[src/rtl/multi_channel_controller.sv]
// Byte-stream command parser driving NUM_CH staged actuator set-points (shadow + output).
// Optional watchdog enabled by defining CTRL_WATCHDOG_EN.
module multi_channel_controller #(
    parameter int unsigned      NUM_CH   = 4,
    parameter int unsigned      VAL_W    = 7,
    parameter int unsigned      TIMEOUT  = 4000000,
    parameter logic [VAL_W-1:0] SAFE_VAL = '0
) (
    input  logic                    clk,
    input  logic                    clr,
    input  logic                    data_ready,
    input  logic [7:0]              data,
    input  logic [NUM_CH-1:0]       load,
    output logic [NUM_CH*VAL_W-1:0] out,
    output logic                    busy,
    output logic                    cmd_err,
    output logic                    fault
);

    localparam bit TwoByte = (VAL_W > 7);

    typedef enum logic [1:0] {StIdle, StDataHi, StDataLo} state_e;

    state_e           state_q;
    logic [5:0]       ch_q;
    logic             commit_q;
    logic [VAL_W-1:0] shadow_q [NUM_CH];

    logic             is_hdr;
    logic             is_dat;
    logic             complete;
    logic             ch_valid;
    logic             fire;
    logic [VAL_W-1:0] cmd_val;

    assign is_hdr   = data_ready & data[7];
    assign is_dat   = data_ready & ~data[7];
    assign complete = (state_q == StDataLo) & is_dat;
    assign ch_valid = (32'(ch_q) < NUM_CH);
    assign busy     = (state_q != StIdle);

    if (TwoByte) begin : g_two_byte
        logic [VAL_W-8:0] hi_q;

        always_ff @(posedge clk) begin
            if (clr) begin
                hi_q <= '0;
            end else if ((state_q == StDataHi) && is_dat) begin
                hi_q <= data[VAL_W-8:0];
            end
        end

        assign cmd_val = {hi_q, data[6:0]};
    end else begin : g_one_byte
        assign cmd_val = data[VAL_W-1:0];
    end

`ifdef CTRL_WATCHDOG_EN
    localparam int unsigned CntW = (TIMEOUT > 1) ? $clog2(TIMEOUT) : 1;

    logic [CntW-1:0] wd_q;

    // A completion in the firing cycle takes precedence over the timeout.
    assign fire = ~complete & (wd_q == CntW'(TIMEOUT - 1));

    always_ff @(posedge clk) begin
        if (clr || complete || fire) begin
            wd_q <= '0;
        end else begin
            wd_q <= wd_q + 1'b1;
        end
    end
`else
    assign fire = 1'b0;
`endif

    always_ff @(posedge clk) begin
        if (clr) begin
            state_q  <= StIdle;
            ch_q     <= '0;
            commit_q <= 1'b0;
            cmd_err  <= 1'b0;
            fault    <= 1'b0;
            for (int k = 0; k < int'(NUM_CH); k++) begin
                shadow_q[k]            <= SAFE_VAL;
                out[k*VAL_W +: VAL_W]  <= SAFE_VAL;
            end
        end else if (fire) begin
            state_q <= StIdle;
            cmd_err <= 1'b0;
            fault   <= 1'b1;
            for (int k = 0; k < int'(NUM_CH); k++) begin
                shadow_q[k]            <= SAFE_VAL;
                out[k*VAL_W +: VAL_W]  <= SAFE_VAL;
            end
        end else begin
            fault   <= 1'b0;
            cmd_err <= (is_hdr & (state_q != StIdle)) |
                       (is_dat & (state_q == StIdle)) |
                       (complete & ~ch_valid);

            if (is_hdr) begin
                state_q  <= TwoByte ? StDataHi : StDataLo;
                ch_q     <= data[5:0];
                commit_q <= data[6];
            end else if (is_dat) begin
                case (state_q)
                    StDataHi: state_q <= StDataLo;
                    StDataLo: state_q <= StIdle;
                    default:  state_q <= StIdle;
                endcase
            end

            // Later assignment wins, so a completing write bypasses a same-cycle load.
            for (int k = 0; k < int'(NUM_CH); k++) begin
                if (load[k]) begin
                    out[k*VAL_W +: VAL_W] <= shadow_q[k];
                end
                if (complete && ch_valid && (int'(ch_q) == k)) begin
                    shadow_q[k] <= cmd_val;
                    if (commit_q || load[k]) begin
                        out[k*VAL_W +: VAL_W] <= cmd_val;
                    end
                end
            end
        end
    end

endmodule

[config.mk]
export PLATFORM = asap7
export DESIGN_NAME = multi_channel_controller
export DESIGN_NICKNAME = d
export VERILOG_FILES = /design/src/rtl/multi_channel_controller.sv
export SDC_FILE = /design/constraint.sdc
export NUM_CORES = 1
export LEC_CHECK = 0
export BUFFER_PORTS_ARGS = -buffer_cell BUFx2_ASAP7_75t_R
export CORE_MARGIN = 1
export CORE_UTILIZATION = 58
export CORNER = BC
export DETAILED_ROUTE_END_ITERATION = 7
export MAX_ROUTING_LAYER = M5
export PLACE_DENSITY = 0.85
export SLEW_MARGIN = 10
export SYNTH_ARGS = -nofsm -noshare
export SYNTH_HDL_FRONTEND = slang
export SYNTH_SLANG_ARGS = --single-unit
[constraint.sdc]
# times in ps, capacitances in fF
create_clock -name clk -period 220 [get_ports clk]
set_input_delay 44 -clock clk [delete_from_list [all_inputs] [get_ports clk]]
set_output_delay 44 -clock clk [all_outputs]
set_load 0.5 [all_outputs]
[asap7_excerpts/config.mk]
# Some lines of asap7/config.mk
# The design's config.mk overrides what is set with ?=.
export DONT_USE_CELLS          = *x1p*_ASAP7* *xp*_ASAP7*
export DONT_USE_CELLS          += SDF* ICG*
export IO_PLACER_H             ?= M4
export IO_PLACER_V             ?= M5
export MIN_ROUTING_LAYER       ?= M2
export MIN_CLK_ROUTING_LAYER   ?= M4
export MAX_ROUTING_LAYER       ?= M7
[asap7_excerpts/tech.lef]
# Some lines of asap7/lef/asap7_tech_1x_201209.lef
LAYER M1
  TYPE ROUTING ;
  DIRECTION VERTICAL ;
  PITCH 0.036 ;
  WIDTH 0.018 ;
END M1
LAYER M2
  TYPE ROUTING ;
  DIRECTION HORIZONTAL ;
  WIDTH 0.018 ;
  PITCH 0.045 0.036 ;
END M2
LAYER M3
  TYPE ROUTING ;
  DIRECTION VERTICAL ;
  PITCH 0.036 ;
  WIDTH 0.018 ;
END M3
LAYER M4
  TYPE ROUTING ;
  DIRECTION HORIZONTAL ;
  PITCH 0.048 ;
  WIDTH 0.024 ;
END M4
LAYER M5
  TYPE ROUTING ;
  DIRECTION VERTICAL ;
  PITCH 0.048 ;
  WIDTH 0.024 ;
END M5
LAYER M6
  TYPE ROUTING ;
  DIRECTION HORIZONTAL ;
  PITCH 0.064 ;
  WIDTH 0.032 ;
END M6
LAYER M7
  TYPE ROUTING ;
  DIRECTION VERTICAL ;
  PITCH 0.064 ;
  WIDTH 0.032 ;
  TYPE ROUTING ;
  DIRECTION VERTICAL ;
END M7
# Some lines of asap7/lef/asap7sc7p5t_28_R_1x_220121a.lef
SITE asap7sc7p5t
  CLASS CORE ;
  SIZE 0.054 BY 0.270 ;
END asap7sc7p5t
[asap7_excerpts/setRC.tcl]
# Some lines of asap7/setRC.tcl
# kohm/um and fF/um, for estimates until the routed wires are extracted.
set_layer_rc -layer M2 -resistance 4.62311E-02 -capacitance 1.84542E-01
set_layer_rc -layer M3 -resistance 3.63251E-02 -capacitance 1.53955E-01
set_layer_rc -layer M4 -resistance 2.03083E-02 -capacitance 1.89434E-01
set_layer_rc -layer M5 -resistance 1.93005E-02 -capacitance 1.71593E-01
set_layer_rc -layer M6 -resistance 1.18619E-02 -capacitance 1.76146E-01
set_layer_rc -layer M7 -resistance 1.25311E-02 -capacitance 1.47030E-01
set_wire_rc -signal -resistance 3.23151E-02 -capacitance 1.73323E-01
set_wire_rc -clock -resistance 5.13971E-02 -capacitance 1.44549E-01
[asap7_excerpts/cells.lib]
/* Excerpt of the cell library that the flow read, with its values unchanged. Cells: for some kinds
   of gate, the type with the most total area after synthesis of run 1. Some cells of the worst
   setup path after layout of run 1 are included. Delay tables are given for some arcs of that path.
   Units and nominal conditions, the same in each file, are given once. Everything else is left out.
   */
/* asap7/lib/NLDM/asap7sc7p5t_INVBUF_RVT_FF_nldm_220122.lib.gz */
library (asap7sc7p5t_INVBUF_RVT_FF_nldm_211120) {
  delay_model : table_lookup;
  capacitive_load_unit (1,ff);
  leakage_power_unit : "1pW";
  time_unit : "1ps";
  voltage_unit : "1V";
  input_threshold_pct_fall : 50;
  input_threshold_pct_rise : 50;
  nom_temperature : 0;
  nom_voltage : 0.77;
  output_threshold_pct_fall : 50;
  output_threshold_pct_rise : 50;
  slew_lower_threshold_pct_fall : 10;
  slew_lower_threshold_pct_rise : 10;
  slew_upper_threshold_pct_fall : 90;
  slew_upper_threshold_pct_rise : 90;
  operating_conditions (PVT_0P77V_0C) {
    process : 1;
    temperature : 0;
    voltage : 0.77;
  }
  lu_table_template (delay_template_7x7_x1) {
    variable_1 : input_net_transition;
    variable_2 : total_output_net_capacitance;
  }
  cell (BUFx3_ASAP7_75t_R) {
    area : 0.08748;
    pin (Y) {
      direction : output;
      function : "A";
      max_capacitance : 92.16;
      timing () {
        related_pin : "A";
        timing_sense : positive_unate;
        timing_type : combinational;
        cell_fall (delay_template_7x7_x1) {
          index_1 ("5, 10, 20, 40, 80, 160, 320");
          index_2 ("1.44, 2.88, 5.76, 11.52, 23.04, 46.08, 92.16");
          values ( \
            "12.1753, 13.7857, 16.5021, 21.2998, 30.376, 48.2728, 83.9723", \
            "13.7892, 15.4008, 18.1104, 22.91, 31.9999, 49.9048, 85.5989", \
            "16.8735, 18.4813, 21.196, 26.0084, 35.091, 52.977, 88.6855", \
            "21.4569, 23.1935, 26.0286, 30.9357, 40.0614, 57.9568, 93.6266", \
            "27.9178, 29.7985, 32.795, 37.8172, 47.0131, 64.9496, 100.498", \
            "36.7644, 38.8452, 42.1467, 47.4446, 56.6964, 74.5096, 110.114", \
            "49.6091, 51.953, 55.6697, 61.3955, 71.0156, 88.8578, 124.479" \
          );
        }
      }
    }
    pin (A) {
      direction : input;
      capacitance : 0.693513;
      rise_capacitance : 0.693366;
      fall_capacitance : 0.693513;
    }
  }
}
/* asap7/lib/NLDM/asap7sc7p5t_OA_RVT_FF_nldm_211120.lib.gz */
library (asap7sc7p5t_OA_RVT_FF_nldm_211120) {
  cell (OA211x2_ASAP7_75t_R) {
    area : 0.11664;
    leakage_power () {
      value : 109.87;
    }
    pin (Y) {
      direction : output;
      function : "(A1 * B * C) + (A2 * B * C)";
      max_capacitance : 92.16;
    }
    pin (A1) {
      direction : input;
      capacitance : 0.541166;
      rise_capacitance : 0.536639;
      fall_capacitance : 0.541166;
    }
    pin (A2) {
      direction : input;
      capacitance : 0.570419;
      rise_capacitance : 0.570067;
      fall_capacitance : 0.570419;
    }
    pin (B) {
      direction : input;
      capacitance : 0.437017;
      rise_capacitance : 0.437017;
      fall_capacitance : 0.430291;
    }
    pin (C) {
      direction : input;
      capacitance : 0.447261;
      rise_capacitance : 0.447261;
      fall_capacitance : 0.439142;
    }
  }
}
/* asap7/lib/NLDM/asap7sc7p5t_SIMPLE_RVT_FF_nldm_211120.lib.gz */
library (asap7sc7p5t_SIMPLE_RVT_FF_nldm_250407) {
  lu_table_template (delay_template_7x7) {
    variable_1 : input_net_transition;
    variable_2 : total_output_net_capacitance;
  }
  cell (NAND2x1_ASAP7_75t_R) {
    area : 0.08748;
    cell_leakage_power : 73.0228;
    leakage_power () {
      value : 73.0228;
    }
    pin (Y) {
      direction : output;
      function : "(!A) + (!B)";
      max_capacitance : 46.08;
    }
    pin (A) {
      direction : input;
      capacitance : 1.07898;
      rise_capacitance : 1.07898;
      fall_capacitance : 1.04531;
    }
    pin (B) {
      direction : input;
      capacitance : 1.08055;
      rise_capacitance : 1.07894;
      fall_capacitance : 1.08055;
    }
  }
  cell (OR2x6_ASAP7_75t_R) {
    area : 0.17496;
    pin (Y) {
      direction : output;
      function : "(A) + (B)";
      max_capacitance : 184.32;
      timing () {
        related_pin : "A";
        timing_sense : positive_unate;
        timing_type : combinational;
        cell_fall (delay_template_7x7) {
          index_1 ("5, 10, 20, 40, 80, 160, 320");
          index_2 ("2.88, 5.76, 11.52, 23.04, 46.08, 92.16, 184.32");
          values ( \
            "18.0813, 20.1035, 23.3869, 28.8777, 38.6025, 57.0782, 93.525", \
            "19.5916, 21.6089, 24.8936, 30.3874, 40.1188, 58.6009, 95.0451", \
            "22.7195, 24.7226, 27.9968, 33.5004, 43.2392, 61.7214, 98.175", \
            "27.9957, 30.0541, 33.3968, 38.9474, 48.7436, 67.1975, 103.629", \
            "35.3165, 37.4573, 40.9159, 46.595, 56.5078, 75.0823, 111.515", \
            "45.4388, 47.7761, 51.4796, 57.3823, 67.3658, 85.9819, 122.47", \
            "59.4795, 62.0502, 66.1954, 72.5815, 82.9154, 101.601, 137.825" \
          );
        }
      }
    }
    pin (A) {
      direction : input;
      capacitance : 1.11296;
      rise_capacitance : 1.11296;
      fall_capacitance : 1.11205;
    }
    pin (B) {
      direction : input;
      capacitance : 1.10821;
      rise_capacitance : 1.08337;
      fall_capacitance : 1.10821;
    }
  }
}
/* asap7/lib/NLDM/asap7sc7p5t_SEQ_RVT_FF_nldm_220123.lib */
library (asap7sc7p5t_SEQ_RVT_FF_nldm_220123) {
  cell (DFFHQNx1_ASAP7_75t_R) {
    area : 0.2916;
    leakage_power () {
      value : 150.698;
    }
    pin (QN) {
      direction : output;
      function : "IQN";
      max_capacitance : 46.08;
    }
    pin (CLK) {
      direction : input;
      capacitance : 0.52201;
      rise_capacitance : 0.517449;
      fall_capacitance : 0.52201;
    }
    pin (D) {
      direction : input;
      capacitance : 0.62135;
      rise_capacitance : 0.62135;
      fall_capacitance : 0.619256;
    }
    ff (IQN,IQNN) {
      clocked_on : "CLK";
      next_state : "!D";
    }
  }
}
* Yosys cells after proc, flatten, opt, wreduce, memory -nomap -nowiden *
Memories as Yosys holds them, arrays and structs flattened.
Index checks and enable logic that the tools add are counted.

cells by class
  reductions and logical operators = 14
  bitwise logic cells = 14
  muxes and demuxes = 33
  equality and inequality tests = 5
  $lt $le $gt $ge = 1

operators with widths
  kind                number
  $mux 7              16
  $mux 1              14
  $eq 6x3->1 const B  2
  $and 1x1->1         6
  $eq 6x2->1 const B  1
  $logic_not 6->1     1
  $lt 6x3->1 const B  1
  $mux 2              3
  $or 1x1->1          6
  $logic_and 1x1->1   5
  $logic_or 1x1->1    4
  $reduce_bool 2->1   2
  $eq 2x1->1 const B  1
  $eq 2x2->1 const B  1
  $logic_not 2->1     1
  $not 1->1           2
  $reduce_or 2->1     1

storage, ports and cells
  logic and storage cells = 74
  memory bits (writable) = 28
  bits in registers = 38
  memories = 1

memory list
  name      words  bits a word  rd ports  clocked after Yosys merged registers in  write ports  RTL line  source
  shadow_q  4      7            4         0                                        4            27        logic [VAL_W-1:0] shadow_q [NUM_CH];

* Longest topological paths before layout *
Gate-level depths: netlist of run 1.

  depth in word-level cells = 9
  depth in mapped cells = 7
  mapped depth without buffers = 4

* Worst setup path after synthesis of run 1 *
OpenSTA, ideal clock, no wires.

  kind = reg-to-reg
  start point = register state_q[1]
  end point = memory shadow_q[3][3]
  required time = 204.8 ps
  period minus slack after synthesis = 185.4 ps
  stages on the path, launching flop included = 7
  arrival time = 170.2 ps
  path buffers = 2
  setup slack = 34.6 ps
  cells stage by stage = DFFHQNx1 OR2x6 OR5x1 BUFx2 BUFx3 NAND2x1 OA211x2

RTL lines
  item                    RTL line  source
  from (decl)             24        state_e state_q;
  from (signal assigned)  79        state_q <= StIdle;
  from (signal assigned)  89        state_q <= StIdle;
  from (signal assigned)  103       state_q <= TwoByte ? StDataHi : StDataLo;
  to (decl)               27

* Worst setup path in the final report of run 1 *
  start point = register state_q[1]
  end point = register out[21]

between the ends
  longest elaborated chain between the ends = 5

RTL lines
  item                             RTL line  source
  $eq 2x2->1                       38        assign complete = (state_q == StDataLo) & is_dat;
  $and 1x1->1                      38
  $logic_and 1x1->1 (2 in series)  119       if (complete && ch_valid && (int'(ch_q) == k)) begin
  $mux 7                           119
  to (signal, indexed assignment)  117       out[k*VAL_W +: VAL_W] <= shadow_q[k];
  to (signal, indexed assignment)  122       out[k*VAL_W +: VAL_W] <= cmd_val;
  to (decl)                        14        output logic [NUM_CH*VAL_W-1:0] out,

Every way passes these cells.
A chain may end at the register's enable or synchronous reset.

* Use of the excerpt's cells after synthesis of run 1 *
cells by type
  cell type                      number  area of all instances (um^2)
  DFFHQNx1                       65      18.954
  OA211x2                        57      6.648
  NAND2x1                        51      4.461
  BUFx3                          4       0.350
  OR2x6                          1       0.175
  types not in the excerpt (22)  181     14.901
  all cells                      359     45.490

* Cell delays on the worst setup path of the routed design of run 1 *
Loads are pin plus wire capacitance. Wire resistance can move a delay away from a plain table lookup.

launch
  kind = reg-to-reg
  launch clock arrival = 45.0 ps

arcs
  cell type  pins       edge in and out  wire delay to the input (ps)  input slew (ps)  fanout  load capacitance (fF)  arc delay (ps)
  DFFHQNx1   CLK -> QN  rise -> fall     0.0                           23.1             5       5.06                   52.9
  OR2x6      A -> Y     fall -> fall     0.4                           36.7             4       3.43                   27.5
  OR5x2      D -> Y     fall -> fall     0.3                           9.3              9       7.17                   49.3
  BUFx3      A -> Y     fall -> fall     2.4                           32.8             8       7.28                   25.1
  NOR2x2     A -> Y     fall -> rise     0.8                           17.0             7       5.14                   14.4
  AO21x1     A2 -> Y    rise -> rise     0.2                           27.5             1       0.78                   17.1

end of the path
  arrival time = 235.5 ps
  required time = 257.9 ps
  setup slack = 22.4 ps

==> results of run 1 <==
through the flow:
stage,instance area (µm²),total power (µW),cells
final,50.0,838,460
after detailed placement,48.7,586,444
after global placement,48.7,585,444
after floorplan,45.5,567,359
after global routing,50.0,857,460
after CTS,50.0,838,460
sequential cells by signal, indices dropped and copies added, names as in the netlist:
signal and flops:
out 28, commit_q 1, ch_q 6, shadow_q 28, state_q 1, cmd_err 1
worst paths after layout:
path | start | to | slack [ps] | depth (start not counted)
max | state_q[1] | out[21] | 22 | 5
min | clr | state_q[1] | 17 | 2
max reg2reg | state_q[1] | out[21] | 22 | 5
min reg2reg | shadow_q[0][5] | shadow_q[0][5] | 54 | 2
layer usage:
layer  track usage [%]  part of all wire [%]  routed length, µm
M2                20.8                    39                334
M3                17.7                    48                410
M4                2.47                    10                 87
M5                2.92                   2.8                 24
M6                   -                     0                  0
M7                   -                     0                  0
critical path: cells and delay by family, from the launching register on:
family | cells | cell delay, ps
AOI/OAI and AO/OA | 1 | 17
buffers and inverters | 1 | 25
DFF | 1 | 53
and+or+nand+nor | 3 | 91
area by class of cell:
cell class | instances | area (µm²)
fill | 386 | 26.1
multi-input combinational | 223 | 22.3
timing repair buffer | 48 | 3.62
sequential | 65 | 19.0
inverter | 43 | 1.88
clock inverter | 2 | 0.146
clock buffer | 14 | 1.18
tie | 1 | 0.0437
tap | 64 | 1.87
cells by family after synthesis:
family                 Yosys count
other                            1
AND/OR/NAND/NOR                107
AO/OA/AOI/OAI                  116
buffers and inverters           70
flip-flops                      65
power by group through the flow:
stage,Combinational (µW),Clock (µW),Sequential (µW)
after floorplan,85.9,0,481
after global placement,102,0,483
after detailed placement,103,0,484
after CTS,103,269,466
after global routing,108,283,467
final,103,269,466
layout by cell type (no fill, tap or decap), types with 3 or more instances in the layout:
cell and n:
OA21x2 15, NOR2x1 16, AO21x1 33, BUFx3 3, OA211x2 57, AND2x2 9, OR2x2 8, AND4x1 4
AO22x1 7, NAND2x1 51, INVx1 43, DFFHQNx1 65, AND3x1 9, BUFx2 57
==> results.py, run 1 <==
metrics = {
    "layout": {
        "drive_above_1_share_pct": 40.2,
        "fin_util_pct": 65.7,
        "area_delta_synth_final_pct": 9.87,
        "nNetsFinal": 406,
        "diodes": 0,
    },
    "die": {
        "chipWidth_um": 10.9,
        "start_util_pct": 59.8,
        "io_pins": 46,
        "rows": 32,
        "die-area_um2": 118,
        "die_y_um": 10.9,
        "core_region_area_um2": 76.0,
    },
    "routing": {
        "first_pass_iters": 2,
        "ant_nets": 0,
        "route.detailed.drc": 0,
        "drt_iter0_drc": 116,
        "drt-wirelength-per-cell_um": 1.86,
        "routed_wl_um": 856,
        "viasPerCell": 7.03,
        "num_vias": 3233,
    },
    "critical_path": {
        "critical_path_peak_fanout": 9,
        "crit_slowest_cell": "DFFHQNx1",
        "end_kind": "flop",
        "crit_path_max_incr_delay_ps": 53,
        "critical_path.cell_chain": "OR2x6 -> OR5x2 -> BUFx3 -> NOR2x2 -> AO21x1",
        "crit_type": "flop to flop",
        "crit_arrival_ps": 236,
        "startpoint_type": "flop",
        "worstPathRequired_ps": 258,
    },
    "pwr": {
        "internal_power_uw": 616,
        "power.switching_uw": 223,
        "clkPwrFrac_pct": 32.1,
        "p_comb_share_pct": 12.3,
        "power.density_mw_per_mm2": 16800,
        "p_leak_uw": 0.0322,
        "ir_worst_vdd_v": 0.00377,
        "pwr-share-seq_pct": 55.5,
        "p_sw_share_pct": 26.6,
    },
    "timing": {
        "rsz0062_at_grt": "false",
        "worst_pin_slew_ps": 91.2,
        "hold_ws_ps": 16.5,
        "drv_slew": 0,
        "finClkSkew_ps": 3.05,
        "setup_viol": 0,
        "slew_headroom_pct": 71.5,
        "period_share_pct": 89.8,
        "fin_ws_ps": 22.4,
        "hold_viol": 0,
        "fin_setup_tns_ps": 0,
        "max_freq_ghz": 5.06,
        "min_period_ps": 198,
    },
    "placement": {
        "numPortBuffers": 44,
        "dpl.hpwl_um": 596,
        "dp_slack_ps": 16.2,
        "routabilityCongestion": 0.570,
    },
    "synthesis": {
        "synth.top_cell.area_share_pct": 41.7,
        "synthArstFlopShare_pct": 0,
        "ys_seq_area_share_pct": 41.7,
        "syn_avg_cell_area_um2": 0.127,
        "synth_compound_area_share_pct": 27.3,
        "synth_warnings": 1,
        "synth-main-ff-cell": "DFFHQNx1",
        "syn_nets": 374,
        "netlist_area_um2": 45.5,
        "synthCells": 359,
        "synthSimpleGateAreaFrac_pct": 21.7,
        "ys_ff_latch": 65,
        "yosysUniqueCellTypes": 27,
        "synth_xor_area_share_pct": 0,
        "synth_area_leaders": "DFFHQNx1 42%, OA211x2 15%, NAND2x1 9.8%, AO21x1 6.3%, INVx1 4.1%",
        "synth.most_common_cell": "DFFHQNx1",
        "synth_common_cells": "65 x DFFHQNx1, 57 x OA211x2, 51 x NAND2x1",
        "synthAdderAreaFrac_pct": 0,
        "yosysTopAreaCell": "DFFHQNx1",
        "synth_comb_area_leader": "compound AO/OA/AOI/OAI gates",
    },
    "cts": {
        "postCtsSetupBuffers": 0,
        "cts_tree": "built",
        "cts_sinks": 65,
        "cts_resized": 0,
        "clk_pin_slew_ps": 23,
        "clockRootBuffer": "BUFx2",
        "postCtsHoldBufs": 0,
        "clk_latency_ps": 45,
        "cts_max_level": 3,
        "clock_path_buffers": 2,
        "cts_buffers": 9,
    },
    "outcome": {
        "status": "completed",
    },
    "global_route": {
        "grt_pass1_wl_um": 1370,
        "grtUsageTotal_pct": 11.7,
        "grt_pass1_vias": 2931,
        "overflow": 0,
        "grt_max_degree": 66,
    },
    "hold_path": {
        "hold_class": "input port to flop",
    },
    "flow_run": {
        "drv_cap": 0,
    },
}
Note: power is estimated with default switching activity, not from simulation.
==> run 2: changes to the inputs <==
--- a/config.mk
+++ b/config.mk
@@ -9,9 +9,11 @@
 export CORE_MARGIN = 1
 export CORE_UTILIZATION = 58
 export CORNER = BC
+export CTS_CLUSTER_SIZE = 8
 export DETAILED_ROUTE_END_ITERATION = 7
 export MAX_ROUTING_LAYER = M5
 export PLACE_DENSITY = 0.85
+export SETUP_SLACK_MARGIN = 2.0
 export SLEW_MARGIN = 10
 export SYNTH_ARGS = -nofsm -noshare
 export SYNTH_HDL_FRONTEND = slang
==> constraint.sdc (replaced) <==
# times in ps, capacitances in fF
create_clock -name clk -period 220 [get_ports clk]
set_input_delay 22 -clock clk [delete_from_list [all_inputs] [get_ports clk]]
set_output_delay 22 -clock clk [all_outputs]
set_load 0.5 [all_outputs]
==> run 2 against run 1 <==
Effect of this change:
- setup slack better by 0.97 ps
- die area unchanged
- combinational power up 4%
- global-route usage down 0.20 points
- core utilization up 1.1 points
- maximum frequency up 0.49%
- total power up 4.4%
- largest cell class unchanged
==> results.py, run 2 (synthesized netlist as in run 1, its figures left out) <==
metrics = {
    "die": {
        "core_region_area_um2": 76.0,
        "chipWidth_um": 10.9,
        "rows": 32,
        "io_pins": 46,
        "start_util_pct": 59.8,
        "die-area_um2": 118,
        "die_y_um": 10.9,
    },
    "critical_path": {
        "worstPathRequired_ps": 257,
        "reg2reg_setup_slack_ps": 23,
        "critical_path_peak_fanout": 14,
        "crit_slowest_cell": "OR5x1",
        "startpoint_type": "flop",
        "crit_arrival_ps": 234,
        "critical_path.cell_chain": "OR2x6 -> OR5x1 -> NAND2x1 -> OA211x2",
        "crit_type": "flop to flop",
        "end_kind": "flop",
        "crit_path_max_incr_delay_ps": 65,
    },
    "cts": {
        "cts_sinks": 65,
        "clk_latency_ps": 45,
        "postCtsSetupBuffers": 0,
        "cts_tree": "built",
        "postCtsHoldBufs": 10,
        "clock_path_buffers": 2,
        "clk_pin_slew_ps": 22,
        "clockRootBuffer": "BUFx2",
        "cts_max_level": 3,
        "cts_resized": 0,
        "cts_buffers": 9,
    },
    "layout": {
        "diodes": 0,
        "layout_common_cells": "65 x DFFHQNx1, 64 x BUFx2, 57 x OA211x2",
        "fillCellCount": 411,
        "area_delta_synth_final_pct": 11.7,
        "layout_commonest_cell": "DFFHQNx1",
        "reg.largest.list": "out (28), shadow_q (28), ch_q (6)",
        "nNetsFinal": 415,
        "fin_util_pct": 66.8,
        "drive_above_1_share_pct": 41.3,
    },
    "routing": {
        "ant_nets": 0,
        "viasPerCell": 6.94,
        "num_vias": 3249,
        "routed_wl_um": 848,
        "drt-wirelength-per-cell_um": 1.81,
        "route.detailed.drc": 0,
        "first_pass_iters": 6,
        "drt_iter0_drc": 117,
    },
    "timing": {
        "worst_pin_slew_ps": 91.9,
        "rsz0062_at_grt": "false",
        "period_share_pct": 89.4,
        "fin_setup_tns_ps": 0,
        "max_freq_ghz": 5.09,
        "setup_viol": 0,
        "hold_viol": 0,
        "drv_slew": 0,
        "slew_headroom_pct": 71.3,
        "finClkSkew_ps": 3.72,
        "min_period_ps": 197,
    },
    "pwr": {
        "power.density_mw_per_mm2": 17200,
        "ir_worst_vdd_v": 0.00386,
        "p_leak_uw": 0.0327,
    },
    "global_route": {
        "grt_pass1_wl_um": 1370,
        "overflow": 0,
        "grt_pass1_vias": 2865,
        "grtUsageTotal_pct": 11.5,
        "grt_max_degree": 66,
    },
    "placement": {
        "dpl.hpwl_um": 588,
        "routabilityCongestion": 0.552,
        "numPortBuffers": 44,
    },
    "outcome": {
        "status": "completed",
    },
    "flow_run": {
        "drv_cap": 0,
    },
    "hold_path": {
        "hold_class": "input port to flop",
    },
}
-- run 2: final cells by class --
type / count / area [µm²] / area share, %
clock buffers: 14 / 1.43 / 2.81
clock inverters: 1 / 0.0729 / 0.144
inverters: 43 / 1.88 / 3.70
multi-input cells: 223 / 22.3 / 43.9
flip-flops and latches: 65 / 19.0 / 37.3
well taps: 64 / 1.87 / 3.67
tie cells: 1 / 0.0437 / 0.0861
repair buffers: 57 / 4.26 / 8.38
-- run 2: worst max-delay path: cells and delay by family, from the launching register on --
family / cells / cell delay, ps
AND/OR/NAND/NOR: 3 / 111
AO/OA/AOI/OAI: 1 / 22
flip-flops: 1 / 54
-- run 2: metrics by stage --
| stage | cell area, µm² | cells | total power (µW) | setup slack (ps) | hold WS, ps |
|---|---|---|---|---|---|
| after floorplan | 45.5 | 359 | 567 | 34.6 | 24.6 |
| after CTS | 50.8 | 468 | 874 | 25.8 | 5.46 |
| final | 50.8 | 468 | 875 | 23.3 | 6.70 |
| after global placement | 48.6 | 443 | 585 | 29.2 | 43.6 |
| after detailed placement | 48.6 | 443 | 586 | 25.0 | 44.1 |
| after global routing | 50.8 | 468 | 893 | 20.8 | 5.75 |
-- run 2: where the power goes --
group,switching [µW],internal [µW]
clock network,157,145
registers,9.74,456
logic,57.0,50.1
-- run 2: metal layers --
metal	vias up	GRT usage, %	wire length (µm)
M1	1301	-	-
M2	1720	20.7	330
M6	0	-	0
M5	0	2.60	25
M3	194	16.9	405
M4	34	3.04	86
M7	-	-	0
-- run 2: worst paths after layout --
check / from / end / depth (start not counted)
max: state_q[1] / shadow_q[3][3] / 4
max reg2reg: state_q[1] / shadow_q[3][3] / 4
min reg2reg: shadow_q[0][0] / shadow_q[0][0] / 2
min: clr / state_q[1] / 3
